Note: the PDK is modified. The flow below ran on IHP SG13G2 with a modified .lib file, in which the cells' delays, pin capacitances and power were randomly rescaled. The results are therefore not those of the original IHP SG13G2. The other PDK files (.lef, .gds, wire RC) are unchanged.

**src/rtl/conway_pkg.sv**
```systemverilog
// ---------------------------------------------------------------------------
// conway_pkg
// Shared types and default geometry for the grid load sequencer.
//   seq_state_t : sequencer FSM encoding (IDLE, LOAD, COMMIT, RUN)
//   GRID_ROWS   : default number of grid rows
//   GRID_COLS   : default number of cells per row
// ---------------------------------------------------------------------------
package conway_pkg;

    typedef enum logic [1:0] {
        IDLE   = 2'd0,
        LOAD   = 2'd1,
        COMMIT = 2'd2,
        RUN    = 2'd3
    } seq_state_t;

    localparam int GRID_ROWS = 8;
    localparam int GRID_COLS = 8;

endpackage : conway_pkg

```
**src/rtl/grid_load_sequencer_gen_timer.sv**
```systemverilog
// ---------------------------------------------------------------------------
// gen_timer
// Generation period timer. Counts cycles while enabled and raises a
// registered one-cycle tick on the cycle the count reaches max(period,1)-1,
// after which the count restarts from zero.
//   clk    : system clock
//   reset  : asynchronous active-low reset
//   clear  : restart the count; the first tick then lands max(period,1)
//            cycles after the clear edge
//   enable : advance the count
//   period : cycles per tick, 0 behaves as 1
//   tick   : registered one-cycle tick
// ---------------------------------------------------------------------------
module gen_timer #(
    parameter int PERIOD_W = 16
) (
    input  logic                clk,
    input  logic                reset,
    input  logic                clear,
    input  logic                enable,
    input  logic [PERIOD_W-1:0] period,
    output logic                tick
);

    localparam logic [PERIOD_W-1:0] CNT_ZERO = {PERIOD_W{1'b0}};
    localparam logic [PERIOD_W-1:0] CNT_ONE  = {{(PERIOD_W-1){1'b0}}, 1'b1};

    logic [PERIOD_W-1:0] cnt_r;
    logic [PERIOD_W-1:0] cnt_s;
    logic [PERIOD_W-1:0] adv_cnt_s;
    logic [PERIOD_W-1:0] max_m1_s;
    logic                tick_r;
    logic                tick_s;

    // Compare limit: period 0 behaves as period 1.
    always_comb begin
        if (period == CNT_ZERO) begin
            max_m1_s = CNT_ZERO;
        end else begin
            max_m1_s = period - CNT_ONE;
        end
    end

    // Next count/tick. The tick is precomputed from the count the coming
    // cycle will hold, so it is a flop output. The >= compare makes a
    // shortened period fire as soon as the count is already past the limit.
    always_comb begin
        cnt_s     = cnt_r;
        tick_s    = tick_r;
        adv_cnt_s = tick_r ? CNT_ZERO : (cnt_r + CNT_ONE);
        if (clear) begin
            cnt_s  = CNT_ZERO;
            tick_s = (max_m1_s == CNT_ZERO);
        end else if (enable) begin
            cnt_s  = adv_cnt_s;
            tick_s = (adv_cnt_s >= max_m1_s);
        end else begin
            cnt_s  = cnt_r;
            tick_s = tick_r;
        end
    end

    // Counter and tick registers.
    always_ff @(posedge clk or negedge reset) begin
        if (!reset) begin
            cnt_r  <= CNT_ZERO;
            tick_r <= 1'b0;
        end else begin
            cnt_r  <= cnt_s;
            tick_r <= tick_s;
        end
    end

    assign tick = tick_r;

endmodule : gen_timer

```
**src/rtl/grid_load_sequencer.sv**
```systemverilog
// ---------------------------------------------------------------------------
// grid_load_sequencer
// Upstream control for the system grid memory. Assembles a board from
// row-wide words (valid/ready), commits it in load mode with a single write,
// then steps generations in run mode by pulsing write_enable every period.
//   clk          : system clock, rising edge
//   reset        : asynchronous active-low reset
//   start        : begin a new load (honoured in IDLE and RUN)
//   run_en       : step generations after a commit / keep running
//   period       : cycles per generation, 0 behaves as 1
//   row_data     : one grid row, first row sent is the top row
//   row_valid    : row_data valid
//   row_ready    : a row is accepted this cycle when valid
//   initial_out  : assembled board to the memory initial input
//   write_enable : memory write strobe
//   load_run     : 0 = memory loads initial_out, 1 = memory takes calculator
//   load_done    : one-cycle pulse with the commit write
//   busy         : sequencer not idle
//   gen_count    : generations stepped since the last commit
// All outputs are flops or decodes of flops; start/run_en/row_valid act at
// the clock edge, so the cycle they take effect in carries no write.
// ---------------------------------------------------------------------------
module grid_load_sequencer
    import conway_pkg::*;
#(
    parameter int ROWS      = GRID_ROWS,
    parameter int COLS      = GRID_COLS,
    parameter int DATA_SIZE = 64,
    parameter int PERIOD_W  = 16,
    parameter int GEN_W     = 16
) (
    input  logic                 clk,
    input  logic                 reset,
    input  logic                 start,
    input  logic                 run_en,
    input  logic [PERIOD_W-1:0]  period,
    input  logic [COLS-1:0]      row_data,
    input  logic                 row_valid,
    output logic                 row_ready,
    output logic [DATA_SIZE-1:0] initial_out,
    output logic                 write_enable,
    output logic                 load_run,
    output logic                 load_done,
    output logic                 busy,
    output logic [GEN_W-1:0]     gen_count
);

    localparam int              CNT_W    = $clog2(ROWS + 1);
    localparam logic [CNT_W-1:0] ROW_LAST = CNT_W'(ROWS - 1);
    localparam logic [CNT_W-1:0] ROW_ONE  = {{(CNT_W-1){1'b0}}, 1'b1};
    localparam logic [GEN_W-1:0] GEN_ONE  = {{(GEN_W-1){1'b0}}, 1'b1};

    if (DATA_SIZE != ROWS * COLS) begin : g_bad_geometry
        $error("grid_load_sequencer: DATA_SIZE must equal ROWS*COLS");
    end

    seq_state_t           state_r;
    seq_state_t           next_state_s;
    logic [CNT_W-1:0]     row_cnt_r;
    logic [DATA_SIZE-1:0] board_r;
    logic [GEN_W-1:0]     gen_count_r;
    logic                 accept_s;
    logic                 row_cnt_clr_s;
    logic                 timer_clear_s;
    logic                 timer_en_s;
    logic                 tick_s;

    // Next-state logic and per-cycle strobes.
    always_comb begin
        next_state_s  = state_r;
        accept_s      = 1'b0;
        row_cnt_clr_s = 1'b0;
        case (state_r)
            IDLE: begin
                if (start) begin
                    next_state_s  = LOAD;
                    row_cnt_clr_s = 1'b1;
                end else begin
                    next_state_s = IDLE;
                end
            end
            LOAD: begin
                // row_ready is high throughout LOAD, so valid alone is a handshake.
                if (row_valid) begin
                    accept_s = 1'b1;
                    if (row_cnt_r == ROW_LAST) begin
                        next_state_s = COMMIT;
                    end else begin
                        next_state_s = LOAD;
                    end
                end else begin
                    next_state_s = LOAD;
                end
            end
            COMMIT: begin
                if (run_en) begin
                    next_state_s = RUN;
                end else begin
                    next_state_s = IDLE;
                end
            end
            RUN: begin
                // start wins over run_en=0.
                if (start) begin
                    next_state_s  = LOAD;
                    row_cnt_clr_s = 1'b1;
                end else if (!run_en) begin
                    next_state_s = IDLE;
                end else begin
                    next_state_s = RUN;
                end
            end
            default: begin
                next_state_s = IDLE;
            end
        endcase
    end

    // State register.
    always_ff @(posedge clk or negedge reset) begin
        if (!reset) begin
            state_r <= IDLE;
        end else begin
            state_r <= next_state_s;
        end
    end

    // Row counter and board shifter: first row ends up in the top bits.
    always_ff @(posedge clk or negedge reset) begin
        if (!reset) begin
            row_cnt_r <= {CNT_W{1'b0}};
            board_r   <= {DATA_SIZE{1'b0}};
        end else begin
            if (row_cnt_clr_s) begin
                row_cnt_r <= {CNT_W{1'b0}};
            end else if (accept_s) begin
                row_cnt_r <= row_cnt_r + ROW_ONE;
            end else begin
                row_cnt_r <= row_cnt_r;
            end
            if (accept_s) begin
                board_r <= {board_r[DATA_SIZE-COLS-1:0], row_data};
            end else begin
                board_r <= board_r;
            end
        end
    end

    assign timer_clear_s = (state_r == COMMIT);
    assign timer_en_s    = (state_r == RUN);

    gen_timer #(
        .PERIOD_W (PERIOD_W)
    ) u_gen_timer (
        .clk    (clk),
        .reset  (reset),
        .clear  (timer_clear_s),
        .enable (timer_en_s),
        .period (period),
        .tick   (tick_s)
    );

    // Generation counter: cleared by the commit, bumped by each run write.
    always_ff @(posedge clk or negedge reset) begin
        if (!reset) begin
            gen_count_r <= {GEN_W{1'b0}};
        end else if (state_r == COMMIT) begin
            gen_count_r <= {GEN_W{1'b0}};
        end else if ((state_r == RUN) && tick_s) begin
            gen_count_r <= gen_count_r + GEN_ONE;
        end else begin
            gen_count_r <= gen_count_r;
        end
    end

    assign row_ready    = (state_r == LOAD);
    assign load_run     = (state_r == RUN);
    assign load_done    = (state_r == COMMIT);
    assign busy         = (state_r != IDLE);
    assign write_enable = (state_r == COMMIT) || ((state_r == RUN) && tick_s);
    assign initial_out  = board_r;
    assign gen_count    = gen_count_r;

endmodule : grid_load_sequencer

```
**config.mk**
```make
export PLATFORM = ihp-sg13g2
export DESIGN_NAME = grid_load_sequencer
export DESIGN_NICKNAME = d
export VERILOG_FILES = /design/src/rtl/conway_pkg.sv /design/src/rtl/grid_load_sequencer_gen_timer.sv /design/src/rtl/grid_load_sequencer.sv
export SDC_FILE = /design/constraint.sdc
export NUM_CORES = 1
export LEC_CHECK = 0
export BUFFER_PORTS_ARGS = -buffer_cell sg13g2_buf_2
export CAP_MARGIN = 20
export CORE_UTILIZATION = 50
export DETAILED_ROUTE_END_ITERATION = 8
export LIB_FILES = /design/modified/sg13g2_stdcell_typ_1p20V_25C.lib
export PLACE_DENSITY = 0.81
export SYNTH_ARGS = -nofsm -noshare
export SYNTH_HDL_FRONTEND = slang
export SYNTH_SLANG_ARGS = --single-unit
```
**constraint.sdc**
```tcl
create_clock -name clk -period 1.4 [get_ports clk]
set_input_delay 0 -clock clk [delete_from_list [all_inputs] [get_ports clk]]
set_output_delay 0 -clock clk [all_outputs]
set_load 0.01 [all_outputs]
```
**ihp-sg13g2_excerpts/config.mk**
```make
# From ihp-sg13g2/config.mk (excerpt)
# The design's config.mk overrides what is set with ?=.
export DONT_USE_CELLS += \
sg13g2_lgcp_1 \
sg13g2_sighold \
sg13g2_slgcp_1 \
sg13g2_dfrbp_2
export MIN_ROUTING_LAYER    ?= Metal2
export MAX_ROUTING_LAYER    ?= Metal5
```
**ihp-sg13g2_excerpts/tech.lef**
```lef
# From ihp-sg13g2/lef/sg13g2_tech.lef (excerpt)
LAYER Metal2
  TYPE ROUTING ;
  DIRECTION VERTICAL ;
  PITCH 0.48 ;
  WIDTH 0.20 ;
END Metal2
LAYER Metal3
  TYPE ROUTING ;
  DIRECTION HORIZONTAL ;
  PITCH 0.42 ;
  WIDTH 0.20 ;
END Metal3
LAYER Metal4
  TYPE ROUTING ;
  DIRECTION VERTICAL ;
  PITCH 0.48 ;
  WIDTH 0.20 ;
END Metal4
LAYER Metal5
  TYPE ROUTING ;
  DIRECTION HORIZONTAL ;
  PITCH 0.42 ;
  WIDTH 0.20 ;
END Metal5
# From ihp-sg13g2/lef/sg13g2_stdcell.lef (excerpt)
SITE CoreSite
  CLASS CORE ;
  SIZE 0.48 BY 3.78 ;
END CoreSite
```
**ihp-sg13g2_excerpts/setRC.tcl**
```tcl
# From ihp-sg13g2/setRC.tcl (excerpt)
# kohm/um and pF/um, for estimates until the routed wires are extracted.
set_layer_rc -layer Metal2 -resistance 2.53519E-03 -capacitance 1.69121E-04
set_layer_rc -layer Metal3 -resistance 1.54329E-03 -capacitance 1.82832E-04
set_layer_rc -layer Metal4 -resistance 6.31424E-04 -capacitance 1.66454E-04
set_layer_rc -layer Metal5 -resistance 6.84051E-04 -capacitance 8.57431E-05
set_wire_rc -signal -resistance 2.07259E-03 -capacitance 1.73072E-04
set_wire_rc -clock -resistance 2.48603E-03 -capacitance 1.44812E-04
```
**ihp-sg13g2_excerpts/modified/cells.lib**
```liberty
/* Modified .lib (not the original IHP SG13G2 values) */
/* Excerpt of the modified library that the flow read. It holds, for a selection of cell families,
   the type with the most instances after synthesis. It also covers part of the worst setup path
   after synthesis. Some of that path's arcs have their delay table, with only the index points near
   the path's slews and loads. Where several tables fit an arc's edges, the slowest sets its delay;
   tables that set no delay on this path are left out. The other tables are samples, cut to their
   first index points. Everything else is left out. */
/* /design/modified/sg13g2_stdcell_typ_1p20V_25C.lib (modified) */
library (sg13g2_stdcell_typ_1p20V_25C) {
  delay_model : table_lookup;
  capacitive_load_unit (1,pf);
  leakage_power_unit : "1pW";
  time_unit : "1ns";
  voltage_unit : "1V";
  nom_voltage : 1.2;
  power_lut_template (POWER_7x7ds1) {
    variable_1 : input_transition_time;
    variable_2 : total_output_net_capacitance;
  }
  lu_table_template (TIMING_DELAY_7x7ds1) {
    variable_1 : input_net_transition;
    variable_2 : total_output_net_capacitance;
  }
  power_lut_template (passive_POWER_7x1ds1) {
    variable_1 : input_transition_time;
  }
  cell (sg13g2_a21oi_1) {
    area : 9.072;
    cell_leakage_power : 226.664;
    pin (Y) {
      direction : "output";
      function : "!((A1*A2)+B1)";
      timing () {
        related_pin : "A1";
        timing_sense : negative_unate;
        timing_type : combinational;
        cell_rise (TIMING_DELAY_7x7ds1) {
          index_1 ("0.0186, 0.0966, 0.174");
          index_2 ("0.001, 0.0234, 0.039");
          values ( \
            "0.0300225, 0.11437, 0.171991", \
            "0.0464946, 0.135144, 0.193036", \
            "0.0555114, 0.152609, 0.211238" \
          );
        }
      }
    }
    pin (A1) {
      direction : "input";
      capacitance : 0.0039181;
    }
    pin (A2) {
      direction : "input";
      capacitance : 0.00396434;
    }
    pin (B1) {
      direction : "input";
      capacitance : 0.00374178;
    }
  }
  cell (sg13g2_and2_1) {
    area : 9.072;
    cell_leakage_power : 172.013;
    pin (X) {
      direction : "output";
      function : "(A*B)";
    }
    pin (A) {
      direction : "input";
      capacitance : 0.00233916;
    }
    pin (B) {
      direction : "input";
      capacitance : 0.00233323;
    }
  }
  cell (sg13g2_and4_1) {
    area : 14.5152;
    pin (X) {
      direction : "output";
      function : "(A*B*C*D)";
      timing () {
        related_pin : "D";
        timing_sense : positive_unate;
        timing_type : combinational;
        cell_rise (TIMING_DELAY_7x7ds1) {
          index_1 ("0.0186, 0.0966");
          index_2 ("0.001, 0.0234");
          values ( \
            "0.0851981, 0.135734", \
            "0.102248, 0.153017" \
          );
        }
      }
    }
    pin (A) {
      direction : "input";
      capacitance : 0.00218019;
    }
    pin (B) {
      direction : "input";
      capacitance : 0.00229613;
    }
    pin (C) {
      direction : "input";
      capacitance : 0.00229189;
    }
    pin (D) {
      direction : "input";
      capacitance : 0.00229922;
    }
  }
  cell (sg13g2_buf_1) {
    area : 7.2576;
    cell_leakage_power : 220.634;
    pin (X) {
      direction : "output";
      function : "A";
    }
    pin (A) {
      direction : "input";
      capacitance : 0.00215022;
    }
  }
  cell (sg13g2_buf_16) {
    area : 45.36;
    pin (X) {
      direction : "output";
      function : "A";
      timing () {
        related_pin : "A";
        timing_sense : positive_unate;
        timing_type : combinational;
        cell_fall (TIMING_DELAY_7x7ds1) {
          index_1 ("0.0186, 0.0966");
          index_2 ("0.001, 0.3744, 0.624");
          values ( \
            "0.038505, 0.0790316, 0.10084", \
            "0.0610958, 0.102412, 0.124167" \
          );
        }
      }
    }
    pin (A) {
      direction : "input";
      capacitance : 0.0161974;
    }
  }
  cell (sg13g2_dfrbpq_1) {
    area : 48.9888;
    cell_leakage_power : 459.464;
    pin (Q) {
      direction : "output";
      function : "IQ";
      timing () {
        related_pin : "CLK";
        timing_sense : non_unate;
        timing_type : rising_edge;
        cell_fall (TIMING_DELAY_7x7ds1) {
          index_1 ("0.0186, 0.0966");
          index_2 ("0.001, 0.0234, 0.039");
          values ( \
            "0.135771, 0.184024, 0.214483", \
            "0.168867, 0.217231, 0.247811" \
          );
        }
      }
    }
    pin (CLK) {
      direction : "input";
      capacitance : 0.00240962;
      internal_power () {
        rise_power (passive_POWER_7x1ds1) {
          index_1 ("0.0186, 0.0966, 0.174");
          values ( \
            "0.0143608, 0.0138587, 0.013893" \
          );
        }
      }
    }
    pin (D) {
      direction : "input";
      capacitance : 0.00123507;
    }
    pin (RESET_B) {
      direction : "input";
      capacitance : 0.00442539;
    }
    ff (IQ,IQN) {
      clear : "RESET_B'";
      clocked_on : "CLK";
      next_state : "D";
    }
  }
  cell (sg13g2_inv_1) {
    area : 5.4432;
    cell_leakage_power : 71.8236;
    pin (Y) {
      direction : "output";
      function : "!(A)";
      timing () {
        related_pin : "A";
        timing_sense : negative_unate;
        timing_type : combinational;
        cell_rise (TIMING_DELAY_7x7ds1) {
          index_1 ("0.0186, 0.0966, 0.174");
          index_2 ("0.001, 0.0234");
          values ( \
            "0.0195365, 0.0806521", \
            "0.0378417, 0.12101", \
            "0.0469863, 0.152978" \
          );
        }
      }
    }
    pin (A) {
      direction : "input";
      capacitance : 0.00263805;
    }
  }
  cell (sg13g2_mux2_1) {
    area : 18.144;
    cell_leakage_power : 278.363;
    pin (X) {
      direction : "output";
      function : "(!S*A0)+(S*A1)";
      timing () {
        related_pin : "A0";
        timing_sense : positive_unate;
        timing_type : combinational;
        cell_rise (TIMING_DELAY_7x7ds1) {
          index_1 ("0.0186, 0.0966");
          index_2 ("0.001, 0.0234");
          values ( \
            "0.0544337, 0.103091", \
            "0.0789026, 0.127789" \
          );
        }
      }
      internal_power () {
        related_pin : "S";
        rise_power (POWER_7x7ds1) {
          index_1 ("0.0186, 0.0966, 0.174");
          index_2 ("0.001, 0.0234");
          values ( \
            "0.00962138, 0.0100248", \
            "0.00952456, 0.00990753", \
            "0.00949148, 0.00979941" \
          );
        }
      }
    }
    pin (A0) {
      direction : "input";
      capacitance : 0.00297519;
    }
    pin (A1) {
      direction : "input";
      capacitance : 0.00308653;
    }
    pin (S) {
      direction : "input";
      capacitance : 0.00540383;
    }
  }
  cell (sg13g2_nand2_1) {
    area : 7.2576;
    cell_leakage_power : 121.868;
    pin (Y) {
      direction : "output";
      function : "!(A*B)";
    }
    pin (A) {
      direction : "input";
      capacitance : 0.00279935;
    }
    pin (B) {
      direction : "input";
      capacitance : 0.00288878;
    }
  }
  cell (sg13g2_nand4_1) {
    area : 10.8864;
    pin (Y) {
      direction : "output";
      function : "!(A*B*C*D)";
      timing () {
        related_pin : "D";
        timing_sense : negative_unate;
        timing_type : combinational;
        cell_fall (TIMING_DELAY_7x7ds1) {
          index_1 ("0.0186, 0.0966, 0.174");
          index_2 ("0.001, 0.0234, 0.039");
          values ( \
            "0.0730015, 0.229583, 0.337426", \
            "0.0957387, 0.255187, 0.363348", \
            "0.11132, 0.275824, 0.384458" \
          );
        }
      }
    }
    pin (A) {
      direction : "input";
      capacitance : 0.0027849;
    }
    pin (B) {
      direction : "input";
      capacitance : 0.00292003;
    }
    pin (C) {
      direction : "input";
      capacitance : 0.0029382;
    }
    pin (D) {
      direction : "input";
      capacitance : 0.00290936;
    }
  }
  cell (sg13g2_nor2_1) {
    area : 7.2576;
    cell_leakage_power : 102.825;
    pin (Y) {
      direction : "output";
      function : "!(A+B)";
      internal_power () {
        related_pin : "B";
        rise_power (POWER_7x7ds1) {
          index_1 ("0.0186, 0.0966");
          index_2 ("0.001, 0.0234");
          values ( \
            "0.00416524, 0.0049443", \
            "0.00400969, 0.00447199" \
          );
        }
      }
    }
    pin (A) {
      direction : "input";
      capacitance : 0.00297987;
    }
    pin (B) {
      direction : "input";
      capacitance : 0.00286068;
    }
  }
  cell (sg13g2_nor2_2) {
    area : 10.8864;
    pin (Y) {
      direction : "output";
      function : "!(A+B)";
      timing () {
        related_pin : "B";
        timing_sense : negative_unate;
        timing_type : combinational;
        cell_rise (TIMING_DELAY_7x7ds1) {
          index_1 ("0.0186, 0.0966, 0.174");
          index_2 ("0.001, 0.0234");
          values ( \
            "0.0254699, 0.0814401", \
            "0.0422996, 0.109258", \
            "0.0509597, 0.132523" \
          );
        }
      }
    }
    pin (A) {
      direction : "input";
      capacitance : 0.00568725;
    }
    pin (B) {
      direction : "input";
      capacitance : 0.00549223;
    }
  }
  cell (sg13g2_o21ai_1) {
    area : 9.072;
    cell_leakage_power : 214.022;
    pin (Y) {
      direction : "output";
      function : "!((A1+A2)*B1)";
      timing () {
        related_pin : "A1";
        timing_sense : negative_unate;
        timing_type : combinational;
        cell_rise (TIMING_DELAY_7x7ds1) {
          index_1 ("0.0186, 0.0966, 0.174");
          index_2 ("0.001, 0.0234, 0.039");
          values ( \
            "0.0427786, 0.143121, 0.21183", \
            "0.0610229, 0.16386, 0.23275", \
            "0.0728858, 0.18161, 0.250751" \
          );
        }
      }
    }
    pin (A1) {
      direction : "input";
      capacitance : 0.0034727;
    }
    pin (A2) {
      direction : "input";
      capacitance : 0.00344082;
    }
    pin (B1) {
      direction : "input";
      capacitance : 0.00330592;
    }
  }
  cell (sg13g2_or2_1) {
    area : 9.072;
    cell_leakage_power : 190.726;
    pin (X) {
      direction : "output";
      function : "(A+B)";
      timing () {
        related_pin : "A";
        timing_sense : positive_unate;
        timing_type : combinational;
        cell_rise (TIMING_DELAY_7x7ds1) {
          index_1 ("0.0186, 0.0966, 0.174");
          index_2 ("0.001, 0.0234");
          values ( \
            "0.0315654, 0.068511", \
            "0.052377, 0.0896157", \
            "0.0657983, 0.103524" \
          );
        }
      }
    }
    pin (A) {
      direction : "input";
      capacitance : 0.00274031;
    }
    pin (B) {
      direction : "input";
      capacitance : 0.0025498;
    }
  }
  cell (sg13g2_xor2_1) {
    area : 14.5152;
    cell_leakage_power : 229.173;
    pin (X) {
      direction : "output";
      function : "(A^B)";
      timing () {
        related_pin : "B";
        timing_sense : positive_unate;
        timing_type : combinational;
        when : "!A";
        cell_fall (TIMING_DELAY_7x7ds1) {
          index_1 ("0.0186, 0.0966");
          index_2 ("0.001, 0.0234");
          values ( \
            "0.0477691, 0.0837068", \
            "0.066185, 0.102975" \
          );
        }
      }
    }
    pin (A) {
      direction : "input";
      capacitance : 0.00626234;
    }
    pin (B) {
      direction : "input";
      capacitance : 0.00559781;
    }
  }
}
```
The following results are with the modified .lib, not the original.
-- The excerpt's cells in the synthesized netlist
- cells by type (cell ; number ; area (um^2)):
    dfrbpq_1 ; 103 ; 5045.8
    mux2_1 ; 72 ; 1306.4
    nor2_1 ; 56 ; 406.4
    nand2_1 ; 46 ; 333.8
    o21ai_1 ; 43 ; 390.1
    buf_1 ; 28 ; 203.2
    inv_1 ; 26 ; 141.5
    a21oi_1 ; 25 ; 226.8
    xor2_1 ; 16 ; 232.2
    nand4_1 ; 13 ; 141.5
    and2_1 ; 8 ; 72.6
    or2_1 ; 4 ; 36.3
    and4_1 ; 2 ; 29.0
    nor2_2 ; 2 ; 21.8
    buf_16 ; 1 ; 45.4
    other types (18) ; 138 ; 1569.0
    all cells ; 583 ; 10202.0

-- Cell delays on the worst setup path before layout
Ideal clock, no wire load.
- kind: register -> register
- launch clock arrival: 0.0000 ns
- arc by arc (cell ; timing arc ; edge in and out ; slew at the input (ns) ; load (pF) ; cell delay (ns)):
    dfrbpq_1 ; CLK -> Q ; rise -> fall ; 0.0000 ; 0.0159 ; 0.1600
    buf_16 ; A -> X ; fall -> fall ; 0.0504 ; 0.0215 ; 0.0500
    nor2b_2 ; B_N -> Y ; fall -> fall ; 0.0129 ; 0.0080 ; 0.0627
    buf_8 ; A -> X ; fall -> fall ; 0.0247 ; 0.0276 ; 0.0460
    nor4_2 ; C -> Y ; fall -> rise ; 0.0159 ; 0.0146 ; 0.1413
    nand4_1 ; D -> Y ; rise -> fall ; 0.1530 ; 0.0109 ; 0.1790
    nor2_2 ; B -> Y ; fall -> rise ; 0.1411 ; 0.0139 ; 0.0908
    and4_1 ; D -> X ; rise -> rise ; 0.0770 ; 0.0080 ; 0.1137
    and2_2 ; B -> X ; rise -> rise ; 0.0356 ; 0.0083 ; 0.0647
    buf_8 ; A -> X ; rise -> rise ; 0.0229 ; 0.0146 ; 0.0386
    nand4_1 ; D -> Y ; rise -> fall ; 0.0129 ; 0.0055 ; 0.1028
    xor2_1 ; B -> X ; fall -> fall ; 0.0943 ; 0.0054 ; 0.0728
    nor2_2 ; B -> Y ; fall -> rise ; 0.0378 ; 0.0012 ; 0.0302
- data arrival time: 1.1526 ns
- required time: 1.2970 ns
- setup slack: 0.1444 ns

The following results are with the modified .lib, not the original.
==> summary.txt <==
STA
  – Minimum clock period: 1.31 ns
  – Fmax: 763 MHz
  – Pins Over Slew Limit: 0
  – Slew HR: 90.2%
  – Max-fanout violation count: 1
  – Final setup violation count: 0
  – Final hold vios: 0
  – Final Cycle Share: 93.6%
  – Least-Margin Pin Slew: 0.247 ns
  – Skew final: 0.00449 ns

Clock network
  – CTS Root Buffer Type: buf_8
  – Clk buf depth: 2
  – Clock tree from TritonCTS: done
  – Later-pin clock latency in the skew report: 0.16 ns
  – Clk slew on worst S/H paths: 0.02 ns
  – Clk sinks: 103
  – Num CTS Buffers: 17
  – H-tree depth reported by CTS: 4

Finish
  – ANT cells: 0
  – Multi-input logic area: 4570 sq um
  – Ratio of cells with drive above 1 in the final layout: 20.5%
  – Nets: 769
  – # fillers: 1007
  – Register area: 5050 sq um
  – Fin util: 61.4%
  – Synthesis-to-layout area growth: 20.1%
  – Final Non-Filler Cells: 747

Yosys
  – Most common cell in the synthesized netlist: dfrbpq_1
  – Synth Register Bits: 103
  – Synthesized netlist net count: 612
  – Mapped Area: 10200 sq um
  – Synth cell count leaders: dfrbpq_1 (103), mux2_1 (72), nor2_1 (56), nand2_1 (46), o21ai_1 (43)
  – Largest cells by area after synthesis: dfrbpq_1 (49%), mux2_1 (13%), nor2_1 (4.0%), o21ai_1 (3.8%), nand2_1 (3.3%)
  – Yosys cell types: 33
  – Sequential fraction of the synthesis area: 49.5%
  – Synth warn: 1
  – Share of the synthesized area in the top cell type: 49.5%
  – Mean Syn Cell Area: 17.5 sq um
  – Yosys top cell by area: dfrbpq_1
  – Synth Instances: 583
  – Primary FF master, synth: dfrbpq_1

Worst setup path
  – Slowest cell on crit path: nor4_1
  – Worst r2r path cells: 10
  – Cells along the critical path: nand4_1, buf_1, nor4_1, nand2_1, mux2_1, or2_1, nand2_1, a221oi_1, o21ai_1, a221oi_1
  – R2r endpoint: u_gen_timer.tick$_DFFE_PN0P_
  – Worst path max stage delay: 0.23 ns
  – Worst reg2reg setup slack: 0.09 ns
  – CP Launch Type: flip-flop
  – Worst Path Required: 1.45 ns
  – Reg-to-Reg Start: u_gen_timer.cnt_r[1]$_DFFE_PN0P_
  – CP arrival: 1.36 ns
  – Crit path kind: reg2reg
  – Origin of the worst setup path: u_gen_timer.cnt_r[1]$_DFFE_PN0P_
  – CP endpoint kind: flip-flop
  – Max FO, Critical Path: 7
  – Crit-path leading delay family: simple AND/OR/NAND/NOR gates
  – Buf/Inv on CP: 1

Floorplanning
  – Io pins: 114
  – # rows: 37
  – Die H: 178 um
  – Die Wd: 178 um
  – N_taps: 0
  – Starting Density: 51.2%
  – Die area: 31600 sq um
  – Core Region: 19900 sq um

Outcome
  – Status: finished, violations left
  – Failing checks: fanout limit

Placement
  – Routability congestion estimate: 0.510
  – Dpl cells: 707
  – Port Buffers: 113
  – Dpl hpwl: 16500 um

Pwr
  – Clk pwr share: 24.5%
  – Maximum VDD drop: 25.4 mV
  – Gate power share: 21.5%
  – Int Power: 0.0115 W
  – PD cells: 1150 nW/um^2
  – Flop pwr share: 54.0%
  – Leakage: 722 nW
  – Switching part of the total: 18.3%
  – Net Sw Power: 0.00258 W

Global route
  – Number of global-route vias before repair: 4801
  – GR Util Metal3: 12.9%
  – Initial antenna violation count: 0
  – GRT Total Usage: 8.65%
  – GR Overflow Total: 0
  – Routing usage on Metal4: 0.0428%
  – First-pass GRT wire length: 31900 um
  – Most Used Layer, Global Route: Metal2
  – Metal2 global-route usage: 22.7%
  – Largest net degree at the start of global routing: 17

Drt
  – Vias: 4765
  – Iter 0 DRT Violations: 244
  – DR WL/cell: 27.5 um
  – Routed vias/inst: 6.38
  – Final ANT Viol Nets: 0
  – TritonRoute pass-1 iters: 5
  – DRT Wirelength: 20600 um
  – DRC viols: 0

Flow run
  – Max Cap Violations: 0

Hold path
  – Hold Crit Start: row_valid
  – Cells on Worst Hold Path: 3
  – Hold endpoint: initial_out[33]$_DFFE_PN0P_
  – Worst Hold Class: in2reg
==> final cells by class <==
| cell class | instances | share of cell area [%] |
|---|---|---|
| Clock buffer | 26 | 6.78 |
| Inverter | 26 | 1.16 |
| Multi-Input combinational cell | 407 | 37.3 |
| Sequential cell | 103 | 41.2 |
| Timing Repair Buffer | 185 | 13.6 |
==> power groups by stage <==
stage,combinational (W),sequential (W),clock (W)
2_1_floorplan,0.00157,0.00768,0
3_3_place_gp,0.00294,0.00759,0
3_5_place_dp,0.00301,0.00764,0
4_1_cts,0.00306,0.00762,0.00349
5_1_grt,0.00324,0.00772,0.00359
6_report,0.00303,0.00762,0.00345
==> logic make-up after synthesis <==
| family | synth area share (%) |
|---|---|
| simple gates | 18.6 |
| mux | 12.8 |
| compound gates | 9.17 |
| flops | 49.5 |
| buf+inv | 5.87 |
| xor+xnor | 4.13 |
==> tightest hold or removal path, delay by kind of cell <==
family / cells / cell delay (ns)
multiplexers: 1 / 0.09
AND/OR/NAND/NOR: 1 / 0.09
buffers and inverters: 1 / 0.03
==> layer usage <==
| layer | part of all wire (%) | vias to the layer above | routed length, um |
|---|---|---|---|
| Metal1 | - | 2415 | - |
| Metal2 | 55 | 2211 | 11300 |
| Metal3 | 42 | 139 | 8590 |
| Metal4 | 3.0 | 0 | 618 |
| Metal5 | 0 | - | 0 |
==> what timing repair did <==
item                       4_1_cts  5_1_grt
gates resized for setup          0        1
hold buffers                    12        0
hold endpoints to repair        15        0
setup buffers                    0        2
setup endpoints to repair        0        2
==> worst max path at each step <==
stage	slack, ns	cells past startpoint	end
after floorplan	0.14	12	gen_count[15]$_DFFE_PN0P_
final	0.09	10	u_gen_timer.tick$_DFFE_PN0P_
after CTS	0.11	9	gen_count[15]$_DFFE_PN0P_
after global placement	0.16	10	u_gen_timer.tick$_DFFE_PN0P_
after detailed placement	0.11	9	gen_count[15]$_DFFE_PN0P_
after global routing	-0.004	10	u_gen_timer.tick$_DFFE_PN0P_
==> cells in the final DEF (no fill, tap or decap) <==
cell type        n
buf_2          126
dfrbpq_1       103
mux2_1          72
nor2_1          56
buf_1           56
nand2_1         46
o21ai_1         43
inv_1           26
a21oi_1         25
nand3_1         21
xor2_1          16
buf_16          16
nor3_1          15
nor2b_1         14
nand4_1         13
xnor2_1         13
dlygate4sd3_1   12
a22oi_1         11
a21o_1          10
and2_1           8
nor4_1           8
nand2b_1         7
nor4_2           6
a221oi_1         5
or2_1            4
nand3b_1         4
or3_1            2
and4_1           2
or4_1            2
nor2_2           2
nor2b_2          1
and2_2           1
buf_8            1
==> metrics by stage <==
stage | hold slack, ns | TNS [ns] | setup slack, ns | total power [W] | instance area, sq um
detailed placement | 0.135 | 0 | 0.114 | 0.0106 | 11200
finish | 0.0832 | 0 | 0.0895 | 0.0141 | 12300
CTS | 0.0843 | 0 | 0.108 | 0.0142 | 12200
floorplan | 0.0854 | 0 | 0.144 | 0.00924 | 10200
global placement | 0.135 | 0 | 0.159 | 0.0105 | 11200
global route | 0.0895 | -0.00409 | -0.00409 | 0.0146 | 12300
==> state kept, by name, summed over array words and instances, names as in the netlist <==
signal and flops:
row_cnt_r 4, u_gen_timer.cnt_r 16, state_r 2, initial_out 64, u_gen_timer.tick 1, gen_count 16
Power figures use the tool's default switching activity.
